==> src/rtl/typhoon_pkg.sv <==
// Shared types and helpers for the tile scheduler slice.
// Scheduler states, tile buffer states and tile-count arithmetic.
package typhoon_pkg;

  typedef enum logic [1:0] {
    IDLE,
    RUN,
    FLIP
  } sched_state_t;

  typedef enum logic [1:0] {
    FREE,
    RASTER,
    FULL,
    STREAM
  } buf_state_t;

  function automatic int tiles_along(input int len, input int dim);
    return (len + dim - 1) / dim;
  endfunction

endpackage

==> src/rtl/tile_coord_walker.sv <==
// Row-major tile origin stepper with a consumed-tile counter.
// Holds the last origin once every tile has been stepped past.
module tile_coord_walker #(
  parameter int CW       = 10,
  parameter int TILE_DIM = 8,
  parameter int TILES_X  = 80,
  parameter int TILES_Y  = 60,
  parameter int NW       = $clog2(TILES_X * TILES_Y + 1)
) (
  input  logic          BOARD_CLK,
  input  logic          RESET_N,
  input  logic          clear,
  input  logic          step,
  output logic [CW-1:0] x,
  output logic [CW-1:0] y,
  output logic [NW-1:0] cnt
);

  localparam logic [CW-1:0] LastX = CW'((TILES_X - 1) * TILE_DIM);
  localparam logic [CW-1:0] LastY = CW'((TILES_Y - 1) * TILE_DIM);
  localparam logic [CW-1:0] Pitch = CW'(TILE_DIM);
  localparam logic [NW-1:0] Total = NW'(TILES_X * TILES_Y);

  logic atEnd;

  assign atEnd = (x == LastX) && (y == LastY);

  always_ff @(posedge BOARD_CLK or negedge RESET_N) begin
    if (!RESET_N) begin
      x   <= '0;
      y   <= '0;
      cnt <= '0;
    end else if (clear) begin
      x   <= '0;
      y   <= '0;
      cnt <= '0;
    end else if (step && cnt != Total) begin
      cnt <= cnt + NW'(1);
      if (!atEnd) begin
        if (x == LastX) begin
          x <= '0;
          y <= y + Pitch;
        end else begin
          x <= x + Pitch;
        end
      end
    end
  end

endmodule

==> src/rtl/tile_scheduler.sv <==
// Frame/tile sequencer feeding a rasterizer and an SRAM streamer
// through a FIFO ring of NUM_BUFS tile buffers.
module tile_scheduler
  import typhoon_pkg::*;
#(
  parameter int SCREEN_W = 640,
  parameter int SCREEN_H = 480,
  parameter int TILE_DIM = 8,
  parameter int NUM_BUFS = 2,
  parameter int CW       = 10,
  parameter int BW       = $clog2(NUM_BUFS)
) (
  input  logic          BOARD_CLK,
  input  logic          RESET_N,
  input  logic          frame_start,
  output logic          raster_start,
  output logic [CW-1:0] raster_x,
  output logic [CW-1:0] raster_y,
  output logic [BW-1:0] raster_buf,
  input  logic          raster_done,
  output logic          stream_start,
  output logic [CW-1:0] stream_x,
  output logic [CW-1:0] stream_y,
  output logic [BW-1:0] stream_buf,
  input  logic          stream_done,
  output logic          front_buffer,
  output logic          frame_done,
  output logic          busy
);

  localparam int TilesX = tiles_along(SCREEN_W, TILE_DIM);
  localparam int TilesY = tiles_along(SCREEN_H, TILE_DIM);
  localparam int Nt     = TilesX * TilesY;
  localparam int NW     = $clog2(Nt + 1);
  localparam int FW     = $clog2(NUM_BUFS + 1);
  localparam logic [BW-1:0] LastBuf = BW'(NUM_BUFS - 1);

  sched_state_t  state, stateNext;
  buf_state_t    bufState [NUM_BUFS];
  logic [BW-1:0] rPtr, sPtr;
  logic [FW-1:0] fc;
  logic [NW-1:0] rCnt, sCnt;
  logic          rasterBusy, streamBusy;
  logic          frameGo, rIssue, rDone, sIssue, sDone, sLast;

  function automatic logic [BW-1:0] bump(input logic [BW-1:0] p);
    return (p == LastBuf) ? '0 : p + BW'(1);
  endfunction

  assign frameGo = (state == IDLE) && frame_start;
  assign rDone   = rasterBusy && raster_done;
  assign sDone   = streamBusy && stream_done;
  assign rIssue  = (state == RUN) && !rasterBusy &&
                   (rCnt != NW'(Nt)) && (bufState[rPtr] == FREE);
  assign sIssue  = (state == RUN) && !streamBusy && (fc != '0);
  assign sLast   = sDone && (sCnt == NW'(Nt - 1));

  assign frame_done = (state == FLIP);
  assign busy       = (state != IDLE);

  tile_coord_walker #(
    .CW(CW), .TILE_DIM(TILE_DIM),
    .TILES_X(TilesX), .TILES_Y(TilesY), .NW(NW)
  ) rasterWalk (
    .BOARD_CLK(BOARD_CLK), .RESET_N(RESET_N),
    .clear(frameGo), .step(rDone),
    .x(raster_x), .y(raster_y), .cnt(rCnt)
  );

  tile_coord_walker #(
    .CW(CW), .TILE_DIM(TILE_DIM),
    .TILES_X(TilesX), .TILES_Y(TilesY), .NW(NW)
  ) streamWalk (
    .BOARD_CLK(BOARD_CLK), .RESET_N(RESET_N),
    .clear(frameGo), .step(sDone),
    .x(stream_x), .y(stream_y), .cnt(sCnt)
  );

  always_comb begin
    stateNext = state;
    unique case (state)
      IDLE:    if (frame_start) stateNext = RUN;
      RUN:     if (sLast) stateNext = FLIP;
      FLIP:    stateNext = IDLE;
      default: stateNext = IDLE;
    endcase
  end

  always_ff @(posedge BOARD_CLK or negedge RESET_N) begin
    if (!RESET_N) begin
      state        <= IDLE;
      front_buffer <= 1'b0;
    end else begin
      state <= stateNext;
      if (state == RUN && stateNext == FLIP)
        front_buffer <= ~front_buffer;
    end
  end

  // Issue and retire touch different buffers in any one cycle, so the
  // per-index writes below never collide.
  always_ff @(posedge BOARD_CLK or negedge RESET_N) begin
    if (!RESET_N) begin
      for (int i = 0; i < NUM_BUFS; i++) bufState[i] <= FREE;
      rPtr         <= '0;
      sPtr         <= '0;
      fc           <= '0;
      rasterBusy   <= 1'b0;
      streamBusy   <= 1'b0;
      raster_start <= 1'b0;
      stream_start <= 1'b0;
      raster_buf   <= '0;
      stream_buf   <= '0;
    end else begin
      raster_start <= rIssue;
      stream_start <= sIssue;
      if (frameGo) begin
        rPtr <= '0;
        sPtr <= '0;
        fc   <= '0;
      end
      if (rIssue) begin
        rasterBusy     <= 1'b1;
        bufState[rPtr] <= RASTER;
        raster_buf     <= rPtr;
      end
      if (rDone) begin
        rasterBusy     <= 1'b0;
        bufState[rPtr] <= FULL;
        rPtr           <= bump(rPtr);
      end
      if (sIssue) begin
        streamBusy     <= 1'b1;
        bufState[sPtr] <= STREAM;
        stream_buf     <= sPtr;
      end
      if (sDone) begin
        streamBusy     <= 1'b0;
        bufState[sPtr] <= FREE;
        sPtr           <= bump(sPtr);
      end
      if (rDone && !sDone)
        fc <= fc + FW'(1);
      else if (sDone && !rDone)
        fc <= fc - FW'(1);
    end
  end

endmodule

==> config.mk <==
export PLATFORM = ihp-sg13g2
export DESIGN_NAME = tile_scheduler
export DESIGN_NICKNAME = d
export VERILOG_FILES = /design/src/rtl/typhoon_pkg.sv /design/src/rtl/tile_coord_walker.sv /design/src/rtl/tile_scheduler.sv
export SDC_FILE = /design/constraint.sdc
export NUM_CORES = 1
export LEC_CHECK = 0
export BUFFER_PORTS_ARGS = -buffer_cell sg13g2_buf_2
export CAP_MARGIN = 30
export CORE_MARGIN = 20
export CORE_UTILIZATION = 58
export CTS_CLUSTER_DIAMETER = 30
export DETAILED_ROUTE_END_ITERATION = 10
export GPL_TIMING_DRIVEN = 1
export HOLD_SLACK_MARGIN = 0.05
export PLACE_DENSITY = 0.9
export SYNTH_ARGS = -nofsm -noshare
export SYNTH_HDL_FRONTEND = slang
export SYNTH_SLANG_ARGS = --single-unit
==> constraint.sdc <==
create_clock -name BOARD_CLK -period 1.7 [get_ports BOARD_CLK]
set_input_delay 0.085 -clock BOARD_CLK [delete_from_list [all_inputs] [get_ports BOARD_CLK]]
set_output_delay 0.085 -clock BOARD_CLK [all_outputs]
set_load 0.05 [all_outputs]
==> ihp-sg13g2_excerpts/config.mk <==
# Some lines of ihp-sg13g2/config.mk
# The design's config.mk overrides what is set with ?=.
export DONT_USE_CELLS += \
sg13g2_lgcp_1 \
sg13g2_sighold \
sg13g2_slgcp_1 \
sg13g2_dfrbp_2
export CORE_MARGIN ?= 17.5
export PLACE_DENSITY ?= 0.65
export MIN_ROUTING_LAYER    ?= Metal2
export MAX_ROUTING_LAYER    ?= Metal5
==> ihp-sg13g2_excerpts/tech.lef <==
# Some lines of ihp-sg13g2/lef/sg13g2_tech.lef
LAYER Metal2
  TYPE ROUTING ;
  DIRECTION VERTICAL ;
  PITCH 0.48 ;
  WIDTH 0.20 ;
END Metal2
LAYER Metal3
  TYPE ROUTING ;
  DIRECTION HORIZONTAL ;
  PITCH 0.42 ;
  WIDTH 0.20 ;
END Metal3
LAYER Metal4
  TYPE ROUTING ;
  DIRECTION VERTICAL ;
  PITCH 0.48 ;
  WIDTH 0.20 ;
END Metal4
LAYER Metal5
  TYPE ROUTING ;
  DIRECTION HORIZONTAL ;
  PITCH 0.42 ;
  WIDTH 0.20 ;
END Metal5
# Some lines of ihp-sg13g2/lef/sg13g2_stdcell.lef
SITE CoreSite
  CLASS CORE ;
  SIZE 0.48 BY 3.78 ;
END CoreSite
==> ihp-sg13g2_excerpts/setRC.tcl <==
# Some lines of ihp-sg13g2/setRC.tcl
# Resistance in kohm and capacitance in pF, per um of wire. Final timing uses extracted values instead.
set_layer_rc -layer Metal2 -resistance 2.53519E-03 -capacitance 1.69121E-04
set_layer_rc -layer Metal3 -resistance 1.54329E-03 -capacitance 1.82832E-04
set_layer_rc -layer Metal4 -resistance 6.31424E-04 -capacitance 1.66454E-04
set_layer_rc -layer Metal5 -resistance 6.84051E-04 -capacitance 8.57431E-05
set_wire_rc -signal -resistance 2.07259E-03 -capacitance 1.73072E-04
set_wire_rc -clock -resistance 2.48603E-03 -capacitance 1.44812E-04
==> ihp-sg13g2_excerpts/cells.lib <==
/* Excerpt of the cell library that the flow read, with its values unchanged. Cells: for some kinds
   of gate, the type with the most total area after synthesis of run 1. It also covers part of the
   worst setup path after layout of run 1. Delay tables are given for some arcs of that path, cut to
   the rows and columns near its slews and loads. Where several tables fit an arc's edges, the
   slowest sets its delay; tables that set no delay on this path are left out. Everything else is
   left out. */
/* ihp-sg13g2/lib/sg13g2_stdcell_typ_1p20V_25C.lib */
library (sg13g2_stdcell_typ_1p20V_25C) {
  delay_model : table_lookup;
  capacitive_load_unit (1,pf);
  leakage_power_unit : "1pW";
  time_unit : "1ns";
  voltage_unit : "1V";
  input_threshold_pct_fall : 50;
  input_threshold_pct_rise : 50;
  nom_temperature : 25;
  nom_voltage : 1.2;
  output_threshold_pct_fall : 50;
  output_threshold_pct_rise : 50;
  slew_lower_threshold_pct_fall : 20;
  slew_lower_threshold_pct_rise : 20;
  slew_upper_threshold_pct_fall : 80;
  slew_upper_threshold_pct_rise : 80;
  operating_conditions (sg13g2_stdcell_typ_1p20V_25C) {
    process : 1;
    temperature : 25;
    voltage : 1.2;
  }
  lu_table_template (TIMING_DELAY_7x7ds1) {
    variable_1 : input_net_transition;
    variable_2 : total_output_net_capacitance;
  }
  cell (sg13g2_a21o_1) {
    area : 12.7008;
    pin (X) {
      direction : "output";
      function : "((A1*A2)+B1)";
      timing () {
        related_pin : "A2";
        timing_sense : positive_unate;
        timing_type : combinational;
        when : "!B1";
        cell_fall (TIMING_DELAY_7x7ds1) {
          index_1 ("0.174, 0.3294, 0.6408");
          index_2 ("0.001, 0.0234, 0.039");
          values ( \
            "0.153553, 0.220067, 0.256482", \
            "0.18601, 0.25557, 0.292401", \
            "0.229472, 0.306266, 0.343796" \
          );
        }
      }
    }
    pin (A1) {
      direction : "input";
      capacitance : 0.00271758;
      rise_capacitance : 0.00270998;
      fall_capacitance : 0.00272519;
    }
    pin (A2) {
      direction : "input";
      capacitance : 0.00280734;
      rise_capacitance : 0.00285139;
      fall_capacitance : 0.00276328;
    }
    pin (B1) {
      direction : "input";
      capacitance : 0.00263163;
      rise_capacitance : 0.00269596;
      fall_capacitance : 0.00256731;
    }
  }
  cell (sg13g2_a21oi_1) {
    area : 9.072;
    pin (Y) {
      direction : "output";
      function : "!((A1*A2)+B1)";
      timing () {
        related_pin : "A1";
        timing_sense : negative_unate;
        timing_type : combinational;
        cell_rise (TIMING_DELAY_7x7ds1) {
          index_1 ("0.0186, 0.0966");
          index_2 ("0.001, 0.0234, 0.039");
          values ( \
            "0.0469102, 0.178703, 0.268736", \
            "0.0726478, 0.211162, 0.301619" \
          );
        }
      }
    }
    pin (A1) {
      direction : "input";
      capacitance : 0.00301392;
      rise_capacitance : 0.00298592;
      fall_capacitance : 0.00304192;
    }
    pin (A2) {
      direction : "input";
      capacitance : 0.00304949;
      rise_capacitance : 0.00309582;
      fall_capacitance : 0.00300316;
    }
    pin (B1) {
      direction : "input";
      capacitance : 0.00287829;
      rise_capacitance : 0.0029488;
      fall_capacitance : 0.00280779;
    }
  }
  cell (sg13g2_a221oi_1) {
    area : 14.5152;
    pin (Y) {
      direction : "output";
      function : "!((A1*A2)+(B1*B2)+C1)";
      timing () {
        related_pin : "B2";
        timing_sense : negative_unate;
        timing_type : combinational;
        when : "(A1 * !A2 * B1 * !C1)";
        cell_fall (TIMING_DELAY_7x7ds1) {
          index_1 ("0.3294, 0.6408, 1.263");
          index_2 ("0.001, 0.0234, 0.039");
          values ( \
            "0.129374, 0.268733, 0.343758", \
            "0.1694, 0.353987, 0.444873", \
            "0.220905, 0.479876, 0.597688" \
          );
        }
      }
    }
    pin (A1) {
      direction : "input";
      capacitance : 0.00296655;
      rise_capacitance : 0.00294125;
      fall_capacitance : 0.00299185;
    }
    pin (A2) {
      direction : "input";
      capacitance : 0.00300247;
      rise_capacitance : 0.00305076;
      fall_capacitance : 0.00295419;
    }
    pin (B1) {
      direction : "input";
      capacitance : 0.00292453;
      rise_capacitance : 0.00291621;
      fall_capacitance : 0.00293285;
    }
    pin (B2) {
      direction : "input";
      capacitance : 0.00302059;
      rise_capacitance : 0.00308525;
      fall_capacitance : 0.00295594;
    }
    pin (C1) {
      direction : "input";
      capacitance : 0.0028559;
      rise_capacitance : 0.00293337;
      fall_capacitance : 0.00277843;
    }
  }
  cell (sg13g2_dfrbpq_1) {
    area : 48.9888;
    cell_leakage_power : 510.516;
    pin (Q) {
      direction : "output";
      function : "IQ";
      timing () {
        related_pin : "CLK";
        timing_sense : non_unate;
        timing_type : rising_edge;
        cell_rise (TIMING_DELAY_7x7ds1) {
          index_1 ("0.0186, 0.0966");
          index_2 ("0.001, 0.0234");
          values ( \
            "0.156312, 0.221556", \
            "0.193883, 0.259702" \
          );
        }
      }
    }
    pin (CLK) {
      direction : "input";
      capacitance : 0.00276968;
      rise_capacitance : 0.00296935;
      fall_capacitance : 0.00253673;
    }
    pin (D) {
      direction : "input";
      capacitance : 0.00141962;
      rise_capacitance : 0.00140953;
      fall_capacitance : 0.00142972;
    }
    pin (RESET_B) {
      direction : "input";
      capacitance : 0.00508666;
      rise_capacitance : 0.00509659;
      fall_capacitance : 0.00507838;
    }
    ff (IQ,IQN) {
      clear : "RESET_B'";
      clocked_on : "CLK";
      next_state : "D";
    }
  }
  cell (sg13g2_nand4_1) {
    area : 10.8864;
    cell_leakage_power : 91.5718;
    pin (Y) {
      direction : "output";
      function : "!(A*B*C*D)";
      timing () {
        related_pin : "D";
        timing_sense : negative_unate;
        timing_type : combinational;
        cell_fall (TIMING_DELAY_7x7ds1) {
          index_1 ("0.0186, 0.0966");
          index_2 ("0.0234, 0.039");
          values ( \
            "0.26089, 0.383439", \
            "0.289985, 0.412895" \
          );
        }
      }
    }
    pin (A) {
      direction : "input";
      capacitance : 0.00287103;
      rise_capacitance : 0.00290247;
      fall_capacitance : 0.00283958;
    }
    pin (B) {
      direction : "input";
      capacitance : 0.00301034;
      rise_capacitance : 0.00310698;
      fall_capacitance : 0.00291369;
    }
    pin (C) {
      direction : "input";
      capacitance : 0.00302907;
      rise_capacitance : 0.00313842;
      fall_capacitance : 0.00291972;
    }
    pin (D) {
      direction : "input";
      capacitance : 0.00299934;
      rise_capacitance : 0.00312127;
      fall_capacitance : 0.00287742;
    }
  }
  cell (sg13g2_nor2_1) {
    area : 7.2576;
    cell_leakage_power : 82.9235;
    pin (Y) {
      direction : "output";
      function : "!(A+B)";
    }
    pin (A) {
      direction : "input";
      capacitance : 0.00304068;
      rise_capacitance : 0.00301218;
      fall_capacitance : 0.00306918;
    }
    pin (B) {
      direction : "input";
      capacitance : 0.00291906;
      rise_capacitance : 0.00299277;
      fall_capacitance : 0.00284534;
    }
  }
  cell (sg13g2_nor3_1) {
    area : 9.072;
    pin (Y) {
      direction : "output";
      function : "!(A+B+C)";
      timing () {
        related_pin : "B";
        timing_sense : negative_unate;
        timing_type : combinational;
        cell_rise (TIMING_DELAY_7x7ds1) {
          index_1 ("0.174, 0.3294, 0.6408");
          index_2 ("0.001, 0.0234, 0.039, 0.0648");
          values ( \
            "0.112423, 0.325133, 0.462346, 0.688677", \
            "0.133441, 0.375226, 0.51581, 0.743072", \
            "0.161297, 0.45986, 0.614888, 0.851935" \
          );
        }
      }
    }
    pin (A) {
      direction : "input";
      capacitance : 0.00301098;
      rise_capacitance : 0.00297013;
      fall_capacitance : 0.00305182;
    }
    pin (B) {
      direction : "input";
      capacitance : 0.00302226;
      rise_capacitance : 0.00301265;
      fall_capacitance : 0.00303188;
    }
    pin (C) {
      direction : "input";
      capacitance : 0.00289876;
      rise_capacitance : 0.00297618;
      fall_capacitance : 0.00282134;
    }
  }
}
=== After elaboration in Yosys (flattened, before gate mapping) ===
Index checks and enable logic that the tools add are counted.

* Input port bits: 5
* Register bits after elaboration: 83
* Word-level logic and storage cells: 142
* Output and inout bits: 47

* Reductions and logical operators: 39
* Add/sub/neg operators: 10
* Order comparisons: 4
* Muxes and demuxes: 46
* Bitwise gates (word level): 12
* Equal/unequal tests: 12

{| class="wikitable"
|+ Operators by type and width
! operator !! number
|-
| $mux 10 || 16
|-
| $mux 13 || 4
|-
| $add 10x4->10 const B || 4
|-
| $add 13x1->13 const B || 2
|-
| $ne 13x13->1 const B || 2
|-
| $eq 10x10->1 const B || 2
|-
| $eq 10x9->1 const B || 2
|-
| $mux 2 || 10
|-
| $reduce_bool 2->1 || 10
|-
| $logic_and 1x1->1 || 18
|-
| $mux 4 || 4
|-
| $eq 13x13->1 const B || 1
|-
| $mux 1 || 9
|-
| $reduce_and 3->1 || 2
|-
| $and 2x2->2 || 2
|-
| $and 4x4->4 || 1
|-
| $demux 2 s1 || 2
|-
| $eq 2x2->1 const B || 2
|-
| $ge 2x2->1 const B || 2
|-
| $logic_not 1->1 || 4
|-
| $logic_not 2->1 || 2
|-
| $lt 2x1->1 const B || 2
|-
| $ne 2x2->1 const B || 2
|-
| $not 1->2 || 2
|-
| 12 further kinds || 16
|}

=== Longest topological paths before layout ===
Gate-level depths: netlist of run 1.

* Depth after elaboration: 14
* Gate-level depth with buffers: 8
* Mapped depth without buffers: 5

=== By module ===
Synthesis of run 1 repeated with hierarchy kept, for this count alone.

* Cell total of the unflattened synthesis: 422
* Area total of the unflattened synthesis: 7,021.7 µm²

{| class="wikitable"
|+ By module, submodules not included
! module !! instances !! cells an instance !! area each (µm²) !! seq. area each (µm²)
|-
| tile_coord_walker || 2 || 167 || 2,717.9 || 1,322.7
|-
| tile_scheduler || 1 || 88 || 1,585.8 || 832.8
|}

=== Worst setup path before layout of run 1 ===
No wires, ideal clock.

* Kind: reg2reg
* From: register rasterWalk.x[3]
* To: register rasterWalk.y[7]
* Data arrival time: 1,276 ps
* Library setup time: 122 ps
* Buffers on the path: 1
* Slack: 302 ps
* Data required time: 1,578 ps
* Stages on the path, launching flop included: 7
* Period minus slack after synthesis: 1,398 ps
* Cells stage by stage: dfrbpq_1 -> buf_8 -> nand4_1 -> nor4_2 -> nand4_1 -> nor3_1 -> mux2_1

* Word-level cells in the longest chain between the ends: 4
* Elaborated cells between the ends (all ways): 5
* Those cells by class: eq/ne (2); reduce/logical (3)

{| class="wikitable"
|+ Ends and longest elaborated chain
! item !! line !! text
|-
| from (decl) || tile_coord_walker.sv:14 || <nowiki>output logic [CW-1:0] x,</nowiki>
|-
| from (signal assigned) || tile_coord_walker.sv:44 || <nowiki>x <= x + Pitch;</nowiki>
|-
| $eq 10x10->1 (*) || tile_coord_walker.sv:26, tile_coord_walker.sv:40 ||
|-
| $logic_and 1x1->1 || tile_coord_walker.sv:26 || <nowiki>assign atEnd = (x == LastX) && (y == LastY);</nowiki>
|-
| $ne 2x2->1 (no line) || - ||
|-
| $reduce_and 3->1 (no line) (*) || - ||
|-
| to (signal assigned) || tile_coord_walker.sv:42 || <nowiki>y <= y + Pitch;</nowiki>
|-
| to (decl) || tile_coord_walker.sv:15 || <nowiki>output logic [CW-1:0] y,</nowiki>
|}

Mark *: on every way between the ends. The rest lies on a longest branch, timed or not.
A chain may end at the register's enable or synchronous reset.

=== Worst setup path after layout of run 1 ===
* From: register streamWalk.x[6]
* To: register streamWalk.x[5]

* Word-level cells in the longest chain between the ends: 5
* Elaborated cells between the ends (all ways): 8
* Those cells by class: eq/ne (2); mux (4); reduce/logical (2)

{| class="wikitable"
|+ Ends and longest elaborated chain
! item !! line !! text
|-
| from (decl) || tile_coord_walker.sv:14 ||
|-
| from (signal assigned) || tile_coord_walker.sv:44 ||
|-
| $eq 10x10->1 (*) || tile_coord_walker.sv:26, tile_coord_walker.sv:40 ||
|-
| $mux 10 || tile_coord_walker.sv:40 || <nowiki>if (x == LastX) begin</nowiki>
|-
| $mux 10 || tile_coord_walker.sv:39 || <nowiki>if (!atEnd) begin</nowiki>
|-
| $mux 10 || tile_coord_walker.sv:37 || <nowiki>end else if (step && cnt != Total) begin</nowiki>
|-
| $mux 10 || tile_coord_walker.sv:33 || <nowiki>end else if (clear) begin</nowiki>
|}

Mark *: on every way between the ends. The rest lies on a longest branch, timed or not. The select of a mux whose other input is x is not followed.

=== Cells and area after synthesis of run 1, for the excerpt's cell types ===
{| class="wikitable"
|+ Instances and area
! cell !! number !! area (µm²)
|-
| dfrbpq_1 || 71 || 3,478.2
|-
| nor2_1 || 43 || 312.1
|-
| nand4_1 || 27 || 293.9
|-
| a221oi_1 || 19 || 275.8
|-
| a21oi_1 || 22 || 199.6
|-
| nor3_1 || 13 || 117.9
|-
| a21o_1 || 6 || 76.2
|-
| other types (25) || 251 || 2,427.6
|-
| total || 452 || 7,181.3
|}

=== Slew, load and delay along the final worst setup path of run 1 ===
Loads are pin plus wire capacitance. Wire resistance can move a delay away from a plain table lookup.

* Kind: reg2reg
* Clock arrival at the launching flip-flop: 0.3341 ns

{| class="wikitable"
|+ Arcs
! cell !! timing arc !! edges !! input wire delay (ns) !! input slew (ns) !! load (pF) !! arc delay (ns) !! output arrival (ns)
|-
| dfrbpq_1 || CLK->Q || rise->rise || 0.0000 || 0.0345 || 0.0215 || 0.2235 || 0.5576
|-
| nand4_1 || D->Y || rise->fall || 0.0003 || 0.0943 || 0.0243 || 0.2960 || 0.8539
|-
| nor3_1 || B->Y || fall->rise || 0.0005 || 0.2894 || 0.0251 || 0.3774 || 1.2318
|-
| a221oi_1 || B2->Y || rise->fall || 0.0001 || 0.3515 || 0.0186 || 0.2439 || 1.4758
|-
| a21o_1 || A2->X || fall->fall || 0.0003 || 0.2126 || 0.0039 || 0.1702 || 1.6463
|-
| a21oi_1 || A1->Y || fall->rise || 0.0000 || 0.0324 || 0.0058 || 0.0802 || 1.7265
|}

* Data arrival time: 1.7266 ns
* Data required time: 1.9002 ns
* Slack: 0.1736 ns

==> results of run 1 <==
cell families (layout without fill, tap and decap cells):
kind of cell | after synthesis | count (layout) | share of synthesized area [%]
DFF | 71 | 71 | 48.4
xor gates and xnor gates | 19 | 19 | 3.84
and+or+nand+nor | 213 | 213 | 28.1
muxes | 8 | 8 | 2.02
other | 1 | 12 | 0.101
AOI/OAI and AO/OA | 69 | 69 | 10.5
buffers and inverters | 71 | 129 | 6.95
layout make-up:
cell class / instances / area share [%]
Clock inverter: 9 / 0.612
Sequential cell: 71 / 43.5
Clock buffer: 17 / 4.90
Multi-Input combinational cell: 309 / 39.9
Timing Repair Buffer: 76 / 8.16
Tie cell: 12 / 1.09
Inverter: 27 / 1.84
cells in the mapped netlist, drive strengths merged, types with 3 or more instances:
library cell	instances	area [um^2]
a21o	6	76.2
a21oi	22	200
a221oi	19	276
and2	20	181
and3	3	38.1
and4	6	87.1
buf	44	352
dfrbpq	71	3480
inv	27	147
mux2	8	145
nand2	26	189
nand2b	24	218
nand3	22	200
nand3b	3	38.1
nand4	27	294
nor2	43	312
nor2b	3	27.2
nor3	14	134
nor4	10	142
o21ai	20	181
or4	8	116
xnor2	7	102
xor2	12	174
where the power goes:
group	switching, mW	internal (mW)
logic	0.0557	0.0115
registers	0	2.18
clock network	0.468	0.725
total	0.524	2.92
routing by layer:
layer	share of wire, %	global-route usage (%)	up-vias
Metal2	53	20.8	1627
Metal4	4.7	0.198	9
Metal3	42	12.3	138
Metal5	0.40	0	-
Metal1	-	-	1747
flip-flops by register name (all words and copies together), names as in the netlist:
register	cells
bufState	4
fc	2
front_buffer	1
rPtr	1
rasterBusy	1
rasterWalk.cnt	13
rasterWalk.x	7
rasterWalk.y	7
raster_buf	1
raster_start	1
sPtr	1
state	2
streamBusy	1
streamWalk.cnt	13
streamWalk.x	7
streamWalk.y	7
stream_buf	1
stream_start	1
layout by cell type (no fill, tap or decap), types with 13 or more instances in the layout:
master and count:
a21oi_1 22, nand3_1 22, inv_1 36, buf_1 32, nor2_1 43, nand4_1 27
o21ai_1 20, a221oi_1 19, buf_2 41, nand2_1 26, and2_1 20, buf_8 16
nor3_1 13, dfrbpq_1 71, nand2b_1 24
repair_timing:
item                                    CTS  global route
endpoints found under the hold margin     5             0
endpoints found under the setup margin    0             0
gates resized for setup                   0             0
hold buffers                              3             0
worst reg2reg max path, delay by kind of cell, from the launching register on:
kind | cells | stage delay [ns]
AOI/OAI and AO/OA | 3 | 0.49
DFF | 1 | 0.22
and+or+nand+nor | 2 | 0.68
worst min-delay path by stage:
stage	startpoint	to	slack, ns	depth (start not counted)
floorplan	RESET_N	bufState[0]$_DFF_PN0_	0.18	0
global placement	front_buffer$_DFFE_PN0P_	front_buffer$_DFFE_PN0P_	0.27	1
detailed placement	front_buffer$_DFFE_PN0P_	front_buffer$_DFFE_PN0P_	0.27	1
CTS	stream_done	streamWalk.x[3]$_DFFE_PN0P_	0.14	5
global route	stream_done	bufState[1]$_DFF_PN0_	0.16	3
finish	stream_done	bufState[1]$_DFF_PN0_	0.15	3
==> flow_summary.json, run 1 <==
{
  "outcome": "finished, violations left",
  "violations": "fanout limit",
  "root_buffer": "buf_4",
  "r2r_start": "streamWalk.x[6]$_DFFE_PN0P_",
  "postCtsSetupBuffers": 0,
  "track_usage_pct": 8.07,
  "startpoint": "streamWalk.x[6]$_DFFE_PN0P_",
  "ios": 52,
  "wl_per_cell_um": 26.1,
  "worstSetupPathType": "register to register",
  "drv_fanout": 1,
  "gr-total-overflow": 0,
  "drive_above_1_share_pct": 12.1,
  "register_area_um2": 3480,
  "place_inst": 492,
  "clockBufferDepth": 2,
  "ir_drop_mv": 6.05,
  "die_w_um": 151,
  "max_slew_margin_pct": 79.1,
  "slowest_delay_ns": 0.38,
  "initial_utilization_pct": 61.2,
  "io_buffers": 39,
  "antenna_found_initial": 0,
  "routed_wl_mm": 13.6,
  "cts_buffers": 17,
  "grt_pass1_vias": 3489,
  "r2r-end": "streamWalk.x[5]$_DFFE_PN0P_",
  "finalHoldViolations": 0,
  "drv_slew": 0,
  "ant_nets": 0,
  "cts.sinks": 71,
  "tritoncts": "done",
  "cp.depth": 5,
  "dpl-instance-area_um2": 7510,
  "netlist-cell-type-count": 32,
  "syn2layout_area_growth_pct": 11.4,
  "multi_input_area_um2": 3200,
  "period_share_pct": 89.8,
  "drc": 0,
  "critPathTopFamily": "simple AND/OR/NAND/NOR gates",
  "power.leakage_nw": 278,
  "cap_viol_max_count": 0,
  "nNetsFinal": 519,
  "powerDensity_nw_per_um2": 430,
  "grt_max_degree": 17,
  "syn_avg_cell_area_um2": 15.9,
  "gp_congestion": 0.512,
  "core_um2": 11700,
  "row_count": 28,
  "clk_pin_slew_worst_paths_ns": 0.03,
  "grt_pass1_wl_mm": 21.8,
  "holdWs_ns": 0.153,
  "die_h_um": 151,
  "cp-end-kind": "register",
  "final_cell_area_um2": 8000,
  "fin_crit_ns": 1.53,
  "hold_class": "input pin to register",
  "num_vias": 3521,
  "dieArea_um2": 22900,
  "crit_path_start_kind": "register",
  "synth-seq-area-share_pct": 48.4,
  "crit_slowest_cell": "nor3_1",
  "synth.ff_latch_count": 71,
  "r2r_slack_ns": 0.17,
  "worst-path-buf-inv": 0,
  "drtPass1Iterations": 5,
  "routedLengthmetal2_mm": 7.18,
  "final-instance-count-excl-fill": 521,
  "setup_slack_ns": 0.174,
  "syn_area_um2": 7180,
  "setup_viol": 0,
  "synthFlopType": "dfrbpq_1",
  "routed_via_density": 6.76,
  "final_core_utilization_pct": 68.2,
  "path_cells": "nand4_1, nor3_1, a221oi_1, a21o_1, a21oi_1",
  "netlist_instances": 452,
  "tightest_slew_ns": 0.524,
  "hpwl_mm": 10.3,
  "arrival_ns": 1.73,
  "antenna_cells": 0,
  "metal4_length_um": 646,
  "fillers": 548,
  "rsz0062_at_grt": "false",
  "drt_iter0_markers": 182,
  "path_max_fanout": 5,
  "reg2reg_depth": 5,
  "yosys_warnings": 1,
  "wl_metal3_mm": 5.74,
  "pre_cts_ws_ns": 0.229,
  "n_tap_cell": 0,
  "fmax_mhz": 655,
  "power_mw": 3.45,
  "endpoint": "streamWalk.x[5]$_DFFE_PN0P_",
  "worstSkewPairLatency_ns": 0.33,
  "required_ns": 1.90,
  "h-tree-depth": 4,
  "skew_ns": 0.00380,
  "tns_ns": 0
}
Note: power is estimated with default switching activity, not from simulation.
==> run 2: changes to the inputs <==
- ABC_AREA: unset -> 1
- PLACE_DENSITY: 0.9 -> 0.94
- SLEW_MARGIN: unset -> 30
==> run 2 against run 1 <==
  * The flow still finishes with violations (fanout limit)
  * Synthesized area down 5.2%
  * Sequential share of layout area up 1.6 points
  * Register-to-register slack about the same
  * Clock skew up 0.00090 ns
  * Non-clock buffer count down 6
  * Wire length down 7.4%
  * Combinational power rose to 24 times the previous value
  * First-iteration DRC count up 37%
  * Total power up 75%
==> flow_summary.json, run 2 <==
{
  "outcome": "finished, violations left",
  "violations": "fanout limit",
  "tightest_slew_ns": 0.344,
  "clk_pin_slew_worst_paths_ns": 0.03,
  "cap_viol_max_count": 0,
  "routedLengthmetal2_mm": 6.61,
  "drtPass1Iterations": 4,
  "cts_buffers": 17,
  "drive_above_1_share_pct": 15.7,
  "holdWs_ns": 0.128,
  "worst-path-buf-inv": 2,
  "drv_slew": 0,
  "yosysTopAreaCellShare_pct": 51.1,
  "critPathTopFamily": "simple AND/OR/NAND/NOR gates",
  "path_max_fanout": 6,
  "synth_common_cells": "nand2_1, dfrbpq_1, nor2_1",
  "track_usage_pct": 8.13,
  "io_buffers": 39,
  "tns_ns": 0,
  "fin_crit_ns": 1.53,
  "wl_metal3_mm": 5.21,
  "setup_viol": 0,
  "rsz0062_at_grt": "false",
  "yosysTopAreaCell": "dfrbpq_1",
  "cts.sinks": 71,
  "reg_top3": "rasterWalk.cnt x13, streamWalk.cnt x13",
  "skew_ns": 0.00470,
  "cpMostUsedCell": "nand2_2",
  "core_um2": 11000,
  "cts_hold_buf": 2,
  "grt_pass1_wl_mm": 20.4,
  "worstSkewPairLatency_ns": 0.33,
  "yosys-top-cells-area": "dfrbpq_1, nand2_1, nor2_1",
  "ir_drop_mv": 15.1,
  "power.leakage_nw": 254,
  "postCtsResizedCells": 0,
  "num_vias": 3448,
  "dieArea_um2": 22000,
  "yosys_warnings": 1,
  "grt_pass1_vias": 3319,
  "path_cells": "nand2_2, inv_2, nand2_2, nor2_2, nand2_1, o21ai_1, nand2_2, buf_1, nand2b_2, nand2_2, nor2_1",
  "hold_class": "input pin to register",
  "nNetsFinal": 552,
  "place_inst": 526,
  "h-tree-depth": 4,
  "tritoncts": "done",
  "fillers": 502,
  "final_cell_mix": "nand2_1, dfrbpq_1, nor2_1",
  "fmax_mhz": 652,
  "crit_path_start_kind": "register",
  "slowest_delay_ns": 0.33,
  "netlist-cell-type-count": 32,
  "die_w_um": 148,
  "final_core_utilization_pct": 70.1,
  "powerDensity_nw_per_um2": 780,
  "drv_fanout": 1,
  "yosysMostFrequentCell": "nand2_1",
  "clockBufferDepth": 2,
  "grt_max_degree": 17,
  "root_buffer": "buf_4",
  "antenna_cells": 0,
  "syn_avg_cell_area_um2": 14.6,
  "routed_via_density": 6.22,
  "max_slew_margin_pct": 86.3,
  "drc": 0,
  "routed_wl_mm": 12.6,
  "drt_iter0_markers": 250,
  "postCtsSetupBuffers": 0,
  "synthFlopType": "dfrbpq_1",
  "row_count": 27,
  "metal4_length_um": 792,
  "arrival_ns": 1.74,
  "worstSetupPathType": "register to register",
  "die_h_um": 148,
  "n_tap_cell": 0,
  "final-instance-count-excl-fill": 554,
  "antenna_found_initial": 0,
  "syn2layout_area_growth_pct": 13.5,
  "initial_utilization_pct": 61.8,
  "cp-end-kind": "register",
  "netlist_instances": 468,
  "finalHoldViolations": 0,
  "final_common_cell": "nand2_1",
  "synth-seq-area-share_pct": 51.1,
  "ios": 52,
  "gr-total-overflow": 0,
  "wl_per_cell_um": 22.8,
  "period_share_pct": 90.2,
  "crit_slowest_cell": "o21ai_1",
  "synth.ff_latch_count": 71,
  "gp_congestion": 0.523,
  "ant_nets": 0,
  "syn_area_um2": 6810,
  "required_ns": 1.91,
  "hpwl_mm": 9.84
}
run 2: changes by cell type after synthesis, moves of 19 or more:
cell / previous run / this run
buf_1: 34 / 15
nand4_1: 27 / 5
nor3_1: 13 / 37
inv_1: 27 / 48
nor2_1: 43 / 62
a221oi_1: 19 / 0
nand2_1: 26 / 77
run 2: worst register-to-register path, stage by stage (launching register included):
cell,delay (ns)
dfrbpq_1,0.23
nand2_2,0.09
inv_2,0.05
nand2_2,0.05
nor2_2,0.09
nand2_1,0.12
o21ai_1,0.33
nand2_2,0.17
buf_1,0.15
nand2b_2,0.05
nand2_2,0.04
nor2_1,0.06
run 2: final timing paths:
kind                                        startpoint                            end  slack (ns)  depth (start not counted)
max                        rasterWalk.x[3]$_DFFE_PN0P_    rasterWalk.x[5]$_DFFE_PN0P_        0.17                         11
min                                        frame_start  streamWalk.cnt[5]$_DFFE_PN0P_        0.13                          3
max reg2reg                rasterWalk.x[3]$_DFFE_PN0P_    rasterWalk.x[5]$_DFFE_PN0P_        0.17                         11
min reg2reg                   front_buffer$_DFFE_PN0P_       front_buffer$_DFFE_PN0P_        0.29                          1
max in group asynchronous                      RESET_N         raster_start$_DFF_PN0_        0.82                          5
min in group asynchronous                      RESET_N    rasterWalk.x[3]$_DFFE_PN0P_        0.32                          2
run 2: layout make-up:
cell class	count	area [um^2]	area share, %
repair buffers	70	601	7.77
flip-flops and latches	71	3480	45.0
multi-input cells	317	2780	35.9
tie cells	12	87.1	1.13
inverters	58	345	4.46
clock inverters	9	49.0	0.634
clock buffers	17	392	5.07
run 2: cell families (layout without fill, tap and decap cells):
family                 Yosys count  count (layout)  synth area share [%]
AO/OA/AOI/OAI                   68              68                  9.62
XOR/XNOR                         7               7                  1.49
other                            1              12                 0.107
AND/OR/NAND/NOR                242             242                  29.7
flip-flops                      71              71                  51.1
buffers and inverters           79             154                  8.05
run 2: metrics by stage:
step	area [um^2]	setup slack [ns]	power [mW]
3_3_place_gp	7250	0.341	4.75
3_5_place_dp	7250	0.208	4.85
5_1_grt	7730	0.00204	6.29
6_report	7730	0.166	6.03
4_1_cts	7730	0.182	6.04
2_1_floorplan	6890	0.410	4.36
run 2: power breakdown:
part / switching, mW / internal [mW]
Combinational: 1.14 / 0.507
Clock: 0.460 / 0.724
Sequential: 0.270 / 2.93
run 2: routing by layer:
layer	track usage [%]	part of all wire (%)	vias to the layer above
Metal5	0	0	-
Metal4	0.191	6.3	0
Metal3	11.6	41	177
Metal2	22.1	52	1542
Metal1	-	-	1729
